**src/rtl/mod_counter_bcd.sv**
```systemverilog
// Modulo-N time-field counter with tick carry, key editing and BCD display.
// One instance serves one field (seconds, minutes, hours, day, month).
module mod_counter_bcd #(
   parameter int WIDTH         = 6,
   parameter int MIN           = 0,
   parameter int MAX           = 23,
   parameter int RESET_VALUE   = 0,
   parameter int REPEAT_DELAY  = 25000000,
   parameter int REPEAT_PERIOD = 5000000
) (
   input  logic             clk_50,
   input  logic             rst,
   input  logic             mode,
   input  logic             select,
   input  logic             key1,
   input  logic             key2,
   input  logic             tick_in,
   input  logic             load_en,
   input  logic [WIDTH-1:0] load_value,
   output logic [WIDTH-1:0] count,
   output logic [3:0]       tens,
   output logic [3:0]       ones,
   output logic             carry_out,
   output logic [6:0]       seg_tens,
   output logic [6:0]       seg_ones
);

   localparam int RMAX = (REPEAT_DELAY > REPEAT_PERIOD) ?
                         REPEAT_DELAY : REPEAT_PERIOD;
   localparam int RW   = $clog2(RMAX + 1);

   localparam logic [RW-1:0]    DLY_LAST = RW'(REPEAT_DELAY - 1);
   localparam logic [RW-1:0]    PER_LAST = RW'(REPEAT_PERIOD - 1);
   localparam logic [WIDTH-1:0] MIN_V    = WIDTH'(MIN);
   localparam logic [WIDTH-1:0] MAX_V    = WIDTH'(MAX);
   localparam logic [WIDTH-1:0] RST_V    = WIDTH'(RESET_VALUE);
   localparam logic [WIDTH-1:0] SPAN_V   = WIDTH'(MAX - MIN);

   typedef enum logic [1:0] {
      R_IDLE,
      R_DELAY,
      R_REPEAT
   } rep_e;

   logic [1:0]       s1_q, s1_d;
   logic [1:0]       s2_q, s2_d;
   logic [1:0]       p_q, p_d;
   logic [1:0]       arm_q, arm_d;
   logic [1:0]       warm_q, warm_d;
   rep_e             st_q [2];
   rep_e             st_d [2];
   logic [RW-1:0]    rc_q [2];
   logic [RW-1:0]    rc_d [2];
   logic             tick_d_q;
   logic [WIDTH-1:0] count_q, count_d;
   logic             carry_q, carry_d;

   logic [1:0]       step;
   logic             both;
   logic             active;
   logic             tick_edge;
   logic [WIDTH-1:0] load_off;
   logic [31:0]      c32;

   function automatic logic [6:0] seg7(input logic [3:0] d);
      case (d)
         4'd0:    seg7 = 7'h40;
         4'd1:    seg7 = 7'h79;
         4'd2:    seg7 = 7'h24;
         4'd3:    seg7 = 7'h30;
         4'd4:    seg7 = 7'h19;
         4'd5:    seg7 = 7'h12;
         4'd6:    seg7 = 7'h02;
         4'd7:    seg7 = 7'h78;
         4'd8:    seg7 = 7'h00;
         4'd9:    seg7 = 7'h10;
         default: seg7 = 7'h7F;
      endcase
   endfunction

   // Key path: s1/s2 synchronise, p holds the previous level for edges.
   // arm blocks the first two post-reset cycles, whose s2/p are not real.
   always_comb begin
      s1_d      = {key2, key1};
      s2_d      = s1_q;
      p_d       = s2_q;
      warm_d    = {warm_q[0], 1'b1};
      arm_d     = arm_q | (s2_q & {2{warm_q[1]}});
      tick_edge = tick_in & ~tick_d_q;
      active    = mode & select;
      both      = ~s2_q[0] & ~s2_q[1];
      step      = 2'b00;
      for (int k = 0; k < 2; k++) begin
         st_d[k] = st_q[k];
         rc_d[k] = rc_q[k];
         if (load_en || !active || both) begin
            st_d[k] = R_IDLE;
            rc_d[k] = '0;
         end else if (st_q[k] == R_IDLE) begin
            rc_d[k] = '0;
            if (arm_q[k] && !s2_q[k] && p_q[k]) begin
               st_d[k] = R_DELAY;
               step[k] = 1'b1;
            end
         end else if (s2_q[k]) begin
            st_d[k] = R_IDLE;
            rc_d[k] = '0;
         end else if ((st_q[k] == R_DELAY && rc_q[k] == DLY_LAST) ||
                      (st_q[k] == R_REPEAT && rc_q[k] == PER_LAST)) begin
            st_d[k] = R_REPEAT;
            rc_d[k] = '0;
            step[k] = 1'b1;
         end else begin
            rc_d[k] = rc_q[k] + RW'(1);
         end
      end
   end

   // Out-of-range loads wrap below MIN in the subtraction, failing SPAN.
   always_comb begin
      count_d  = count_q;
      carry_d  = 1'b0;
      load_off = load_value - MIN_V;
      if (load_en) begin
         count_d = (load_off <= SPAN_V) ? load_value : MIN_V;
      end else if (!mode) begin
         if (tick_edge) begin
            if (count_q == MAX_V) begin
               count_d = MIN_V;
               carry_d = 1'b1;
            end else begin
               count_d = count_q + WIDTH'(1);
            end
         end
      end else if (select) begin
         if (step[0]) begin
            count_d = (count_q == MAX_V) ? MIN_V : count_q + WIDTH'(1);
         end else if (step[1]) begin
            count_d = (count_q == MIN_V) ? MAX_V : count_q - WIDTH'(1);
         end
      end
   end

   always_ff @(posedge clk_50) begin
      if (rst) begin
         s1_q     <= 2'b11;
         s2_q     <= 2'b11;
         p_q      <= 2'b11;
         arm_q    <= 2'b00;
         warm_q   <= 2'b00;
         st_q[0]  <= R_IDLE;
         st_q[1]  <= R_IDLE;
         rc_q[0]  <= '0;
         rc_q[1]  <= '0;
         tick_d_q <= 1'b0;
         count_q  <= RST_V;
         carry_q  <= 1'b0;
      end else begin
         s1_q     <= s1_d;
         s2_q     <= s2_d;
         p_q      <= p_d;
         arm_q    <= arm_d;
         warm_q   <= warm_d;
         st_q[0]  <= st_d[0];
         st_q[1]  <= st_d[1];
         rc_q[0]  <= rc_d[0];
         rc_q[1]  <= rc_d[1];
         tick_d_q <= tick_in;
         count_q  <= count_d;
         carry_q  <= carry_d;
      end
   end

   always_comb begin
      c32      = 32'(count_q);
      tens     = 4'(c32 / 32'd10);
      ones     = 4'(c32 % 32'd10);
      seg_tens = seg7(tens);
      seg_ones = seg7(ones);
   end

   assign count     = count_q;
   assign carry_out = carry_q;

endmodule
```
**config.mk**
```make
export PLATFORM = ihp-sg13g2
export DESIGN_NAME = mod_counter_bcd
export DESIGN_NICKNAME = d
export VERILOG_FILES = /design/src/rtl/mod_counter_bcd.sv
export SDC_FILE = /design/constraint.sdc
export NUM_CORES = 1
export LEC_CHECK = 0
export BUFFER_PORTS_ARGS = -buffer_cell sg13g2_buf_2
export CAP_MARGIN = 20
export CORE_UTILIZATION = 50
export DETAILED_ROUTE_END_ITERATION = 7
export PLACE_DENSITY = 0.73
export SLEW_MARGIN = 20
export SYNTH_ARGS = -nofsm -noshare
export SYNTH_HDL_FRONTEND = slang
export SYNTH_SLANG_ARGS = --single-unit
```
**constraint.sdc**
```tcl
create_clock -name clk_50 -period 4.6 [get_ports clk_50]
set_input_delay 0.46 -clock clk_50 [delete_from_list [all_inputs] [get_ports clk_50]]
set_output_delay 0.46 -clock clk_50 [all_outputs]
set_load 0.01 [all_outputs]
```
**ihp-sg13g2_excerpts/config.mk**
```make
# Some lines of ihp-sg13g2/config.mk
# A value set with ?= is a default, which the design's own settings replace.
export DONT_USE_CELLS += \
sg13g2_lgcp_1 \
sg13g2_sighold \
sg13g2_slgcp_1 \
sg13g2_dfrbp_2
export IO_PLACER_V ?= Metal2
export IO_PLACER_H ?= Metal3
export MIN_ROUTING_LAYER    ?= Metal2
export MAX_ROUTING_LAYER    ?= Metal5
```
**ihp-sg13g2_excerpts/tech.lef**
```lef
# Some lines of ihp-sg13g2/lef/sg13g2_tech.lef
LAYER Metal2
  TYPE ROUTING ;
  DIRECTION VERTICAL ;
  PITCH 0.48 ;
  WIDTH 0.20 ;
END Metal2
LAYER Metal3
  TYPE ROUTING ;
  DIRECTION HORIZONTAL ;
  PITCH 0.42 ;
  WIDTH 0.20 ;
END Metal3
LAYER Metal4
  TYPE ROUTING ;
  DIRECTION VERTICAL ;
  PITCH 0.48 ;
  WIDTH 0.20 ;
END Metal4
LAYER Metal5
  TYPE ROUTING ;
  DIRECTION HORIZONTAL ;
  PITCH 0.42 ;
  WIDTH 0.20 ;
END Metal5
# Some lines of ihp-sg13g2/lef/sg13g2_stdcell.lef
SITE CoreSite
  CLASS CORE ;
  SIZE 0.48 BY 3.78 ;
END CoreSite
```
**ihp-sg13g2_excerpts/setRC.tcl**
```tcl
# Some lines of ihp-sg13g2/setRC.tcl
# Resistance in kohm and capacitance in pF, per um of wire. Final timing uses extracted values instead.
set_layer_rc -layer Metal2 -resistance 2.53519E-03 -capacitance 1.69121E-04
set_layer_rc -layer Metal3 -resistance 1.54329E-03 -capacitance 1.82832E-04
set_layer_rc -layer Metal4 -resistance 6.31424E-04 -capacitance 1.66454E-04
set_layer_rc -layer Metal5 -resistance 6.84051E-04 -capacitance 8.57431E-05
set_wire_rc -signal -resistance 2.07259E-03 -capacitance 1.73072E-04
set_wire_rc -clock -resistance 2.48603E-03 -capacitance 1.44812E-04
```
**ihp-sg13g2_excerpts/cells.lib**
```liberty
/* An excerpt, not the whole library; the values are those that the flow read. Cells: for some kinds
   of gate, the type with the most instances after synthesis (run 1). Some cells of the worst setup
   path after synthesis (run 1) are included. Delay tables are given for some arcs of that path, cut
   to the rows and columns near its slews and loads. Of an arc's conditions, only those that set its
   delay on the path are kept. Everything else is left out. */
/* ihp-sg13g2/lib/sg13g2_stdcell_typ_1p20V_25C.lib */
library (sg13g2_stdcell_typ_1p20V_25C) {
  delay_model : table_lookup;
  capacitive_load_unit (1,pf);
  leakage_power_unit : "1pW";
  time_unit : "1ns";
  voltage_unit : "1V";
  nom_temperature : 25;
  nom_voltage : 1.2;
  operating_conditions (sg13g2_stdcell_typ_1p20V_25C) {
    process : 1;
    temperature : 25;
    voltage : 1.2;
  }
  lu_table_template (TIMING_DELAY_7x7ds1) {
    variable_1 : input_net_transition;
    variable_2 : total_output_net_capacitance;
  }
  cell (sg13g2_buf_1) {
    area : 7.2576;
    cell_leakage_power : 110.317;
    pin (X) {
      direction : "output";
      function : "A";
      timing () {
        related_pin : "A";
        timing_sense : positive_unate;
        timing_type : combinational;
        cell_rise (TIMING_DELAY_7x7ds1) {
          index_1 ("0.0186, 0.0966, 0.174");
          index_2 ("0.001, 0.0234, 0.039");
          values ( \
            "0.0497009, 0.115315, 0.158891", \
            "0.0829743, 0.149228, 0.192875", \
            "0.103788, 0.170779, 0.214343" \
          );
        }
      }
    }
    pin (A) {
      direction : "input";
      capacitance : 0.00226339;
    }
  }
  cell (sg13g2_dfrbpq_1) {
    area : 48.9888;
    cell_leakage_power : 510.516;
    pin (Q) {
      direction : "output";
      function : "IQ";
      timing () {
        related_pin : "CLK";
        timing_sense : non_unate;
        timing_type : rising_edge;
        cell_fall (TIMING_DELAY_7x7ds1) {
          index_1 ("0.0186, 0.0966, 0.174");
          index_2 ("0.001, 0.0234");
          values ( \
            "0.154285, 0.209118", \
            "0.191894, 0.246853", \
            "0.217177, 0.272107" \
          );
        }
      }
    }
    pin (CLK) {
      direction : "input";
      capacitance : 0.00276968;
    }
    pin (D) {
      direction : "input";
      capacitance : 0.00141962;
    }
    pin (RESET_B) {
      direction : "input";
      capacitance : 0.00508666;
    }
    ff (IQ,IQN) {
      clear : "RESET_B'";
      clocked_on : "CLK";
      next_state : "D";
    }
  }
  cell (sg13g2_inv_1) {
    area : 5.4432;
    pin (Y) {
      direction : "output";
      function : "!(A)";
      timing () {
        related_pin : "A";
        timing_sense : negative_unate;
        timing_type : combinational;
        cell_rise (TIMING_DELAY_7x7ds1) {
          index_1 ("0.0186, 0.0966, 0.174");
          index_2 ("0.001, 0.0234, 0.039");
          values ( \
            "0.0205647, 0.0848969, 0.128137", \
            "0.0398334, 0.127379, 0.172342", \
            "0.0494593, 0.16103, 0.211237" \
          );
        }
      }
    }
    pin (A) {
      direction : "input";
      capacitance : 0.00286745;
    }
  }
  cell (sg13g2_mux2_1) {
    area : 18.144;
    pin (X) {
      direction : "output";
      function : "(!S*A0)+(S*A1)";
      timing () {
        related_pin : "S";
        timing_sense : negative_unate;
        timing_type : combinational;
        when : "(A0 * !A1)";
        cell_rise (TIMING_DELAY_7x7ds1) {
          index_1 ("0.0186, 0.0966");
          index_2 ("0.001, 0.0234");
          values ( \
            "0.115562, 0.184804", \
            "0.148863, 0.218209" \
          );
        }
      }
    }
    pin (A0) {
      direction : "input";
      capacitance : 0.00278055;
    }
    pin (A1) {
      direction : "input";
      capacitance : 0.00288461;
    }
    pin (S) {
      direction : "input";
      capacitance : 0.00505031;
    }
  }
  cell (sg13g2_nand2_1) {
    area : 7.2576;
    cell_leakage_power : 81.2456;
    pin (Y) {
      direction : "output";
      function : "!(A*B)";
    }
    pin (A) {
      direction : "input";
      capacitance : 0.00288593;
    }
    pin (B) {
      direction : "input";
      capacitance : 0.00297812;
    }
  }
  cell (sg13g2_nor2_1) {
    area : 7.2576;
    cell_leakage_power : 82.9235;
    pin (Y) {
      direction : "output";
      function : "!(A+B)";
    }
    pin (A) {
      direction : "input";
      capacitance : 0.00304068;
    }
    pin (B) {
      direction : "input";
      capacitance : 0.00291906;
    }
  }
  cell (sg13g2_o21ai_1) {
    area : 9.072;
    pin (Y) {
      direction : "output";
      function : "!((A1+A2)*B1)";
      timing () {
        related_pin : "B1";
        timing_sense : negative_unate;
        timing_type : combinational;
        when : "(!A1 * A2)";
        cell_fall (TIMING_DELAY_7x7ds1) {
          index_1 ("0.0186, 0.0966");
          index_2 ("0.001, 0.0234, 0.039");
          values ( \
            "0.0305325, 0.125421, 0.189685", \
            "0.0513187, 0.164905, 0.230136" \
          );
        }
      }
    }
    pin (A1) {
      direction : "input";
      capacitance : 0.00337155;
    }
    pin (A2) {
      direction : "input";
      capacitance : 0.0033406;
    }
    pin (B1) {
      direction : "input";
      capacitance : 0.00320963;
    }
  }
  cell (sg13g2_xnor2_1) {
    area : 14.5152;
    cell_leakage_power : 194.767;
    pin (Y) {
      direction : "output";
      function : "!(A^B)";
    }
    pin (A) {
      direction : "input";
      capacitance : 0.00562179;
    }
    pin (B) {
      direction : "input";
      capacitance : 0.00508831;
    }
  }
}
```
# Yosys cells after proc, flatten, opt, wreduce, memory -nomap -nowiden
# Memories as Yosys holds them, arrays and structs flattened.
# Cells that the tools add are included.
dict set report op_classes {
  add_sub_neg 4
  multipliers 0
  n_div 2
  n_lt_le_gt_ge 1
  n_eq_ne 11
  shift 0
  muxes 46
  bitwise 13
  reduce_logical 21
}
# operator n
set ops {}
lappend ops {{2-to-1 mux 25 bit} 10}
lappend ops {{2-to-1 mux 6 bit} 9}
lappend ops {{adder 25 x 1 -> 25 bit (second input constant)} 2}
lappend ops {{equality test 25 x 23 -> 1 bit (second input constant)} 2}
lappend ops {{equality test 25 bit (second input constant)} 2}
lappend ops {{divider 6 x 4 -> 32 bit (second input constant)} 1}
lappend ops {{remainder unit 6 x 4 -> 32 bit (second input constant)} 1}
lappend ops {{2-to-1 mux 2 bit} 12}
lappend ops {{2-to-1 mux 1 bit} 15}
lappend ops {{logical AND 1 bit} 8}
lappend ops {{adder 6 x 1 -> 6 bit (second input constant)} 1}
lappend ops {{equality test 6 x 5 -> 1 bit (second input constant)} 1}
lappend ops {{<= comparator 6 x 5 -> 1 bit (second input constant)} 1}
lappend ops {{logical NOT 6 bit} 1}
lappend ops {{subtractor 6 x 1 -> 6 bit (second input constant)} 1}
lappend ops {{equality test 2 x 1 -> 1 bit (second input constant)} 2}
lappend ops {{equality test 2 bit (second input constant)} 2}
lappend ops {{logical NOT 2 bit} 2}
lappend ops {{logical OR 1 bit} 4}
lappend ops {{!= test 4 x 1 -> 1 bit (second input constant)} 1}
lappend ops {{inverter 1 bit} 4}
lappend ops {{OR 1 bit} 4}
lappend ops {{OR reduction 4 bit} 1}
lappend ops {{AND 1 bit} 3}
lappend ops {{6 further kinds} 8}
dict set report word_totals {
  regBits 18
  latch_bits 0
  ram_bits 54
  rom_bits 224
  mem_count 4
}
# memory words width read_ports rd_ports_with_merged_regs wr line_no
set memory_table {}
lappend memory_table {{(no name shown)} 16 7 1 0 0 66} ;# case (d)
lappend memory_table {{(no name shown)} 16 7 1 0 0 66}
lappend memory_table {rc_q 2 25 2 0 2 52} ;# logic [RW-1:0] rc_q [2];
lappend memory_table {st_q 2 2 2 0 2 50} ;# rep_e st_q [2];

# Logic depth before layout (Yosys ltp)
# Gate-level depths: netlist (run 1).
# An unclocked memory read counts as a cell.
dict set report depth {
  ltp_word 13
  ltp_mapped 10
  mapped_depth_nobuf 7
}

# Worst setup path after synthesis (run 1)
# OpenSTA, ideal clock, no wires.
dict set report synth_timing {
  path_type {reg-to-output}
  start {register count_q[2], in the netlist count[2]}
  end {output seg_tens[3]}
  arrival_ns 1.343
  slack_ns 2.797
  path_stages_with_launch 10
  n_path_buf 2
  path_cell_list {dfrbpq_1 buf_1 inv_1 nor2_1 o21ai_1 o21ai_1 a221oi_1 inv_1 mux2_1 buf_1}
}
dict set report synth_between {
  elab_chain_cells 2
}
# item line_no
set synth_rtl {}
lappend synth_rtl {{from (decl)} 55} ;# logic [WIDTH-1:0] count_q, count_d;
lappend synth_rtl {{from (signal assigned)} 169} ;# count_q <= count_d;
lappend synth_rtl {{divider 6 x 4 -> 32 bit} 176} ;# tens = 4'(c32 / 32'd10);
lappend synth_rtl {{net tens[0]} 21} ;# output logic [3:0] tens,
lappend synth_rtl {{memory read (16 x 7 bit)} --}
lappend synth_rtl {{to (decl)} 24} ;# output logic [6:0] seg_tens,
# The timed path passes the listed nets, and every way through them passes these cells.

# Worst setup path after layout (run 1)
dict set report layout_timing {
  start {register count_q[5], in the netlist count[5]}
  end {output seg_ones[3]}
}
dict set report layout_between {
  elab_chain_cells 2
}
# item line_no
set layout_rtl {}
lappend layout_rtl {{remainder unit 6 x 4 -> 32 bit} 177} ;# ones = 4'(c32 % 32'd10);
lappend layout_rtl {{memory read (16 x 7 bit)} --}
lappend layout_rtl {{to (decl)} 25} ;# output logic [6:0] seg_ones
# Every way passes these cells.

# Use of the excerpt's cells after synthesis (run 1)
# lib_cell n total_area_um2
set synth_cells_by_type {}
lappend synth_cells_by_type {nor2_1 81 587.9}
lappend synth_cells_by_type {dfrbpq_1 72 3527.2}
lappend synth_cells_by_type {nand2_1 37 268.5}
lappend synth_cells_by_type {buf_1 35 254.0}
lappend synth_cells_by_type {xnor2_1 30 435.5}
lappend synth_cells_by_type {inv_1 27 147.0}
lappend synth_cells_by_type {o21ai_1 16 145.2}
lappend synth_cells_by_type {mux2_1 5 90.7}
lappend synth_cells_by_type {{types not in the excerpt (24)} 200 2238.6}
lappend synth_cells_by_type {total 503 7694.5}

# Worst setup path after synthesis (run 1), arc by arc
# OpenSTA, ideal clock, no wires.
dict set report synth_path_start {
  path_type {reg-to-output}
  launch_clk_at_ns 0.0000
}
# lib_cell pins edges input_transition_ns fanout load_pF arc_delay_ns
set synth_arcs {}
lappend synth_arcs {dfrbpq_1 {CLK to Q} {rise to fall} 0.0000 2 0.0122 0.1728}
lappend synth_arcs {buf_1 {A to X} {fall to fall} 0.0467 10 0.0281 0.1308}
lappend synth_arcs {inv_1 {A to Y} {fall to rise} 0.0941 10 0.0327 0.1529}
lappend synth_arcs {nor2_1 {B to Y} {rise to fall} 0.1445 1 0.0032 0.0590}
lappend synth_arcs {o21ai_1 {A2 to Y} {fall to rise} 0.0403 1 0.0033 0.0830}
lappend synth_arcs {o21ai_1 {B1 to Y} {rise to fall} 0.0724 1 0.0030 0.0543}
lappend synth_arcs {a221oi_1 {A2 to Y} {fall to rise} 0.0503 4 0.0210 0.3096}
lappend synth_arcs {inv_1 {A to Y} {rise to fall} 0.3269 2 0.0080 0.1070}
lappend synth_arcs {mux2_1 {S to X} {fall to rise} 0.0814 2 0.0123 0.1773}
lappend synth_arcs {buf_1 {A to X} {rise to rise} 0.0664 1 0.0100 0.0966}
dict set report synth_capture {
  arrival_ns 1.3433
  t_required_ns 4.1400
  slack_ns 2.7967
}

==> results_dict.tcl, run 1 <==
set metrics [dict create \
    outcome "complete, but fails checks" \
    violations "fanout limit" \
    antenna_found_initial 0 \
    fin_util_pct 59.5 \
    cts.hold.buffers_added 0 \
    io_pins 43 \
    detail_route.iter0.violations 208 \
    grt_pass1_wl_mm 21.4 \
    slew_headroom_pct 87.5 \
    cp.required_ns 4.14 \
    total_power_mw 1.40 \
    io_buffers 41 \
    grt_max_degree 17 \
    peakVddDrop_mv 3.13 \
    clock_skew_ns 0.00504 \
    final_common_cell "nor2_1" \
    seq_area_frac_synth_pct 45.8 \
    tap_cells 0 \
    routedLengthmetal2_mm 7.19 \
    synth_seq_cells 72 \
    clk_path_buf_depth 2 \
    row_count 32 \
    tightestPinTransition_ns 0.315 \
    internal_power_mw 1.16 \
    p_leak_nw 410 \
    gp_congestion 0.511 \
    diodes 0 \
    grt_setup_unrepaired "false" \
    wl_mm 12.9 \
    cts.sinks 72 \
    num_vias 3582 \
    crit_arrival_ns 1.74 \
    drtPass1Iterations 4 \
    crit_fanout 8 \
    synth_area_leaders "dfrbpq_1 46%, nor2_1 7.6%, xnor2_1 5.7%, xor2_1 4.7%, nand2_1 3.5%" \
    cts_setup_buffers 0 \
    drcViolationCount 0 \
    place_area_sq_um 8440 \
    cts_root_buffer "buf_4" \
    wl_per_cell_um 20.7 \
    clk_latency_ns 0.33 \
    hold_viol 0 \
    setup.worst_path.start "count[5]" \
    pwr-share-seq_pct 61.2 \
    avgSynthCellArea_sq_um 15.3 \
    critPathKind "reg2out" \
    fmax_ghz 0.455 \
    clockPowerShare_pct 31.3 \
    grt.total_usage_pct 7.11 \
    swShare_pct 17.0 \
    initial_utilization_pct 51.6 \
    overflow 0 \
    syn_inst 503 \
    hp-class "reg2reg" \
    cp-end-kind "output pin" \
    r2r_start "rc_q[0][0]" \
    p_per_area_nw_per_um2 157 \
    yosys.area.top_type "dfrbpq_1" \
    hold_ws_ns 0.266 \
    dp_hpwl_mm 10.2 \
    route.metal4.wl_um 474 \
    rr_endpoint "rc_q[0][24]" \
    synth.distinct_cells 32 \
    reg2reg_slack_ns 2.90 \
    finalSetupTns_ns 0 \
    cts_resized 0 \
    core-area_sq_um 14900 \
    pwr-share-comb_pct 7.5 \
    drive_gt1_share_pct 9.79 \
    fin_crit_sh_pct 47.7 \
    dieArea_sq_um 25300 \
    wl_metal3_mm 5.24 \
    drv_fanout 1 \
    synth_area_sq_um 7690 \
    die_x_um 159 \
    crit_path_start_kind "flip-flop" \
    synth_ff_type "dfrbpq_1" \
    cts_max_level 4 \
    synth-warning-count 1 \
    vias_per_cell 5.75 \
    nets 631 \
    final_antenna_net_count 0 \
    cts_tree "built" \
    clkTransAtPathRegs_ns 0.03 \
    layout_common_cells "81 x nor2_1, 72 x dfrbpq_1, 72 x tiehi" \
    reg2reg_depth 7 \
    final_cell_area_sq_um 8880 \
    synth_top_area_share_pct 45.8 \
    finalSetupViolations 0 \
    crit_end "seg_ones[3]" \
    min_period_ns 2.20 \
    switching_power_mw 0.237 \
    area_growth_pct 15.4 \
    grt_pass1_vias 3539 \
    fp.dieH_um 159 \
    cts_made_buffers 17 \
    slew_violations 0 \
    max_cap_violations 0 \
]
layer usage:
layer | track usage [%] | vias up | part of all wire (%)
Metal4 | 0.0178 | 0 | 3.7
Metal5 | 0 | - | 0
Metal1 | - | 1903 | -
Metal2 | 19.2 | 1584 | 56
Metal3 | 10.3 | 95 | 41
cell usage after synthesis (all sizes together), types with 5 or more instances:
cell    number
nor3        15
and3         6
xor2        25
nand2       37
inv         27
xnor2       30
mux2         5
a221oi       9
nand3       17
or2          7
and4         7
a21oi       19
buf         36
nand2b      16
nor4        14
a22oi        9
nor2        81
nand4       14
nor2b        8
o21ai       16
and2        19
a21o         5
dfrbpq      72
flip-flops by register name (all words and copies together) (netlist names):
signal and count:
p_d 2, rc_q 50, st_q 4, s1_q 2, tick_d_q 1, arm_q 2, warm_q 2, count 6
carry_out 1, p_q 2
area by class of cell:
class                   instances  area (sq um)
clock buffers                  17           392
clock inverters                 8          43.5
fillers                       829          6040
inverters                      27           147
multi-input cells             366          3730
flip-flops and latches         72          3530
tie cells                      73           530
repair buffers                 60           510
power groups by stage:
stage,sequential (mW),clock (mW),combinational (mW)
floorplan,0.861,0,0.0711
global placement,0.863,0,0.102
detailed placement,0.863,0,0.104
CTS,0.855,0.450,0.104
global route,0.855,0.478,0.116
finish,0.855,0.437,0.105
cells by family after synthesis:
kind of cell	count (synthesis)	share of synthesized area, %
flip-flops	72	45.8
XOR/XNOR	55	10.4
multiplexers	6	1.67
AND/OR/NAND/NOR	247	28.5
AO/OA/AOI/OAI	58	7.92
other	2	0.189
buffers and inverters	63	5.52
stage by stage:
step,worst slack [ns],cells
after floorplan,2.80,574
after global placement,2.79,598
after detailed placement,2.71,598
after CTS,2.38,623
after global routing,2.21,623
final,2.40,623
worst min path at each step:
stage	from	end	slack [ns]	cells after the start
final	tick_d_q	carry_out	0.27	1
after global routing	key2	s1_q[1]	0.26	2
after CTS	tick_d_q	carry_out	0.27	1
after detailed placement	warm_q[0]	warm_q[1]	0.25	1
after global placement	tick_d_q	carry_out	0.25	1
after floorplan	tick_d_q	carry_out	0.24	1
worst max-delay path, stage by stage, from the launching register on:
cell and delay, ns:
dfrbpq_1 0.27, buf_1 0.18, nand2_1 0.15, nor2_1 0.11
a21oi_1 0.06, o21ai_1 0.22, nand2b_1 0.15, and2_1 0.12
a21oi_1 0.04, buf_2 0.10
(Power assumes the default switching activity.)
==> inputs of run 2 (changes only) <==
clock period = 2.15 ns   (was 4.6 ns; I/O delays follow)
==> run 2 against run 1 <==
  * The run still ends with fanout limit unresolved
  * Final cell count is 0.48% higher
  * Wire length is 2.3% higher
  * Flip-flop and latch count stayed put
  * Register-to-register slack worse by 2.4 ns
  * Design area is 0.27% higher
  * Non-clock buffer count is 3 higher
  * Sequential power is 110% higher
  * Sequential share of layout area is 0.11 points lower
  * Die area stayed put
  * Clock power is 120% higher
  * Largest cell class unchanged
  * Highest routed layer unchanged
==> results_dict.tcl, run 2 (synthesis results as in run 1) <==
set metrics [dict create \
    largest_reg_flops 50 \
    cts.sinks 72 \
    dp_worst_setup_slack_ns 0.451 \
    area_growth_pct 15.7 \
    peakVddDrop_mv 7.16 \
    tap_cells 0 \
    cp-end-kind "output pin" \
    p_per_area_nw_per_um2 337 \
    cts_setup_buffers 0 \
    overflow 0 \
    drtPass1Iterations 4 \
    max_cap_violations 0 \
    final_common_cell "nor2_1" \
    fmax_ghz 0.511 \
    largest_register "rc_q" \
    clock_skew_ns 0.00642 \
    drcViolationCount 0 \
    p_leak_nw 410 \
    clk_path_buf_depth 2 \
    wl_per_cell_um 21.1 \
    antenna_found_initial 0 \
    grt.total_usage_pct 7.28 \
    critPathKind "reg2out" \
    clk_latency_ns 0.34 \
    clkTransAtPathRegs_ns 0.03 \
    row_count 32 \
    nets 634 \
    wl_metal3_mm 5.29 \
    detail_route.iter0.violations 225 \
    die_x_um 159 \
    diodes 0 \
    tightestPinTransition_ns 0.329 \
    slew_violations 0 \
    cpPeakStageDelay_ns 0.29 \
    drive_gt1_share_pct 9.90 \
    cts_max_level 4 \
    cpMaxStageDelayCell "a221oi_1" \
    cp_cell_sequence "inv_1 -> buf_1 -> nor2_1 -> o21ai_1 -> o21ai_1 -> a221oi_1 -> inv_1 -> mux2_1 -> buf_2" \
    fillerInstances 821 \
    grt_setup_unrepaired "false" \
    dieArea_sq_um 25300 \
    routedLengthmetal2_mm 7.38 \
    hold_viol 0 \
    fin_crit_sh_pct 91.0 \
    cts_tree "built" \
    slew_headroom_pct 86.9 \
    crit_arrival_ns 1.74 \
    num_vias 3625 \
    cts.hold.buffers_added 0 \
    io_pins 43 \
    vias_per_cell 5.79 \
    crit_fanout 6 \
    dp_hpwl_mm 10.4 \
    crit_path_start_kind "flip-flop" \
    fp.dieH_um 159 \
    place_area_sq_um 8450 \
    final_cell_area_sq_um 8900 \
    outcome "complete, but fails checks" \
    final_antenna_net_count 0 \
    initial_utilization_pct 51.6 \
    layout_common_cells "81 x nor2_1, 72 x dfrbpq_1, 72 x tiehi" \
    cts_resized 0 \
    drv_fanout 1 \
    io_buffers 41 \
    finalSetupTns_ns 0 \
    fin_ws_ns 0.194 \
    min_period_ns 1.96 \
    grt_pass1_vias 3528 \
    cts_made_buffers 17 \
    hp-class "in2reg" \
    wl_mm 13.2 \
    violations "fanout limit" \
    finalSetupViolations 0 \
    grt_pass1_wl_mm 21.7 \
    route.metal4.wl_um 526 \
    gp_congestion 0.512 \
    cp.required_ns 1.93 \
    core-area_sq_um 14900 \
    cts_root_buffer "buf_4" \
    grt_max_degree 17 \
]
-- run 2: cell types whose count changed in the layout (fill, tap and decap cells not counted), sizes merged --
cell / delta
buf: +3
-- run 2: routing by layer --
metal | vias up | track usage [%] | part of all wire [%]
Metal3 | 109 | 10.5 | 40
Metal5 | - | 0 | 0
Metal1 | 1913 | - | -
Metal4 | 0 | 0 | 4.0
Metal2 | 1603 | 19.8 | 56
-- run 2: power breakdown --
group          internal [mW]  switching, mW  total, mW
sequential              1.82         0.0107       1.83
combinational         0.0941          0.134      0.228
clock                  0.572          0.372      0.944
total                   2.48          0.517       3.00
-- run 2: worst max-delay path: cells and delay by family, from the launching register on --
family                 cells  cell delay (ns)
AO/OA/AOI/OAI              3             0.45
buffers and inverters      4             0.51
AND/OR/NAND/NOR            1             0.07
flip-flops                 1             0.21
multiplexers               1             0.17
-- run 2: final timing paths --
check,from,endpoint,slack (ns),depth (start not counted)
setup reg to reg,rc_q[0][25],rc_q[0][47],0.45,7
setup / recovery,count[2],seg_tens[0],0.19,9
hold reg to reg,warm_q[0],warm_q[1],0.25,1
hold / removal,key2,s1_q[1],0.05,2
-- run 2: through the flow --
stage	hold WS, ns	total power [mW]	util, %	std cells
after CTS	0.0323	3.02	59.5	624
after detailed placement	0.252	2.07	56.6	599
final	0.0477	3.00	59.7	626
after global routing	0.0174	3.11	59.7	626
after global placement	0.251	2.06	56.6	599
after floorplan	0.235	1.99	-	574
-- run 2: cell type report --
class / instances / area (sq um) / share of cell area (%)
clock inverters: 8 / 43.5 / 0.489
multi-input cells: 366 / 3730 / 41.9
tie cells: 73 / 530 / 5.95
inverters: 27 / 147 / 1.65
repair buffers: 63 / 533 / 5.99
clock buffers: 17 / 392 / 4.40
flip-flops and latches: 72 / 3530 / 39.6
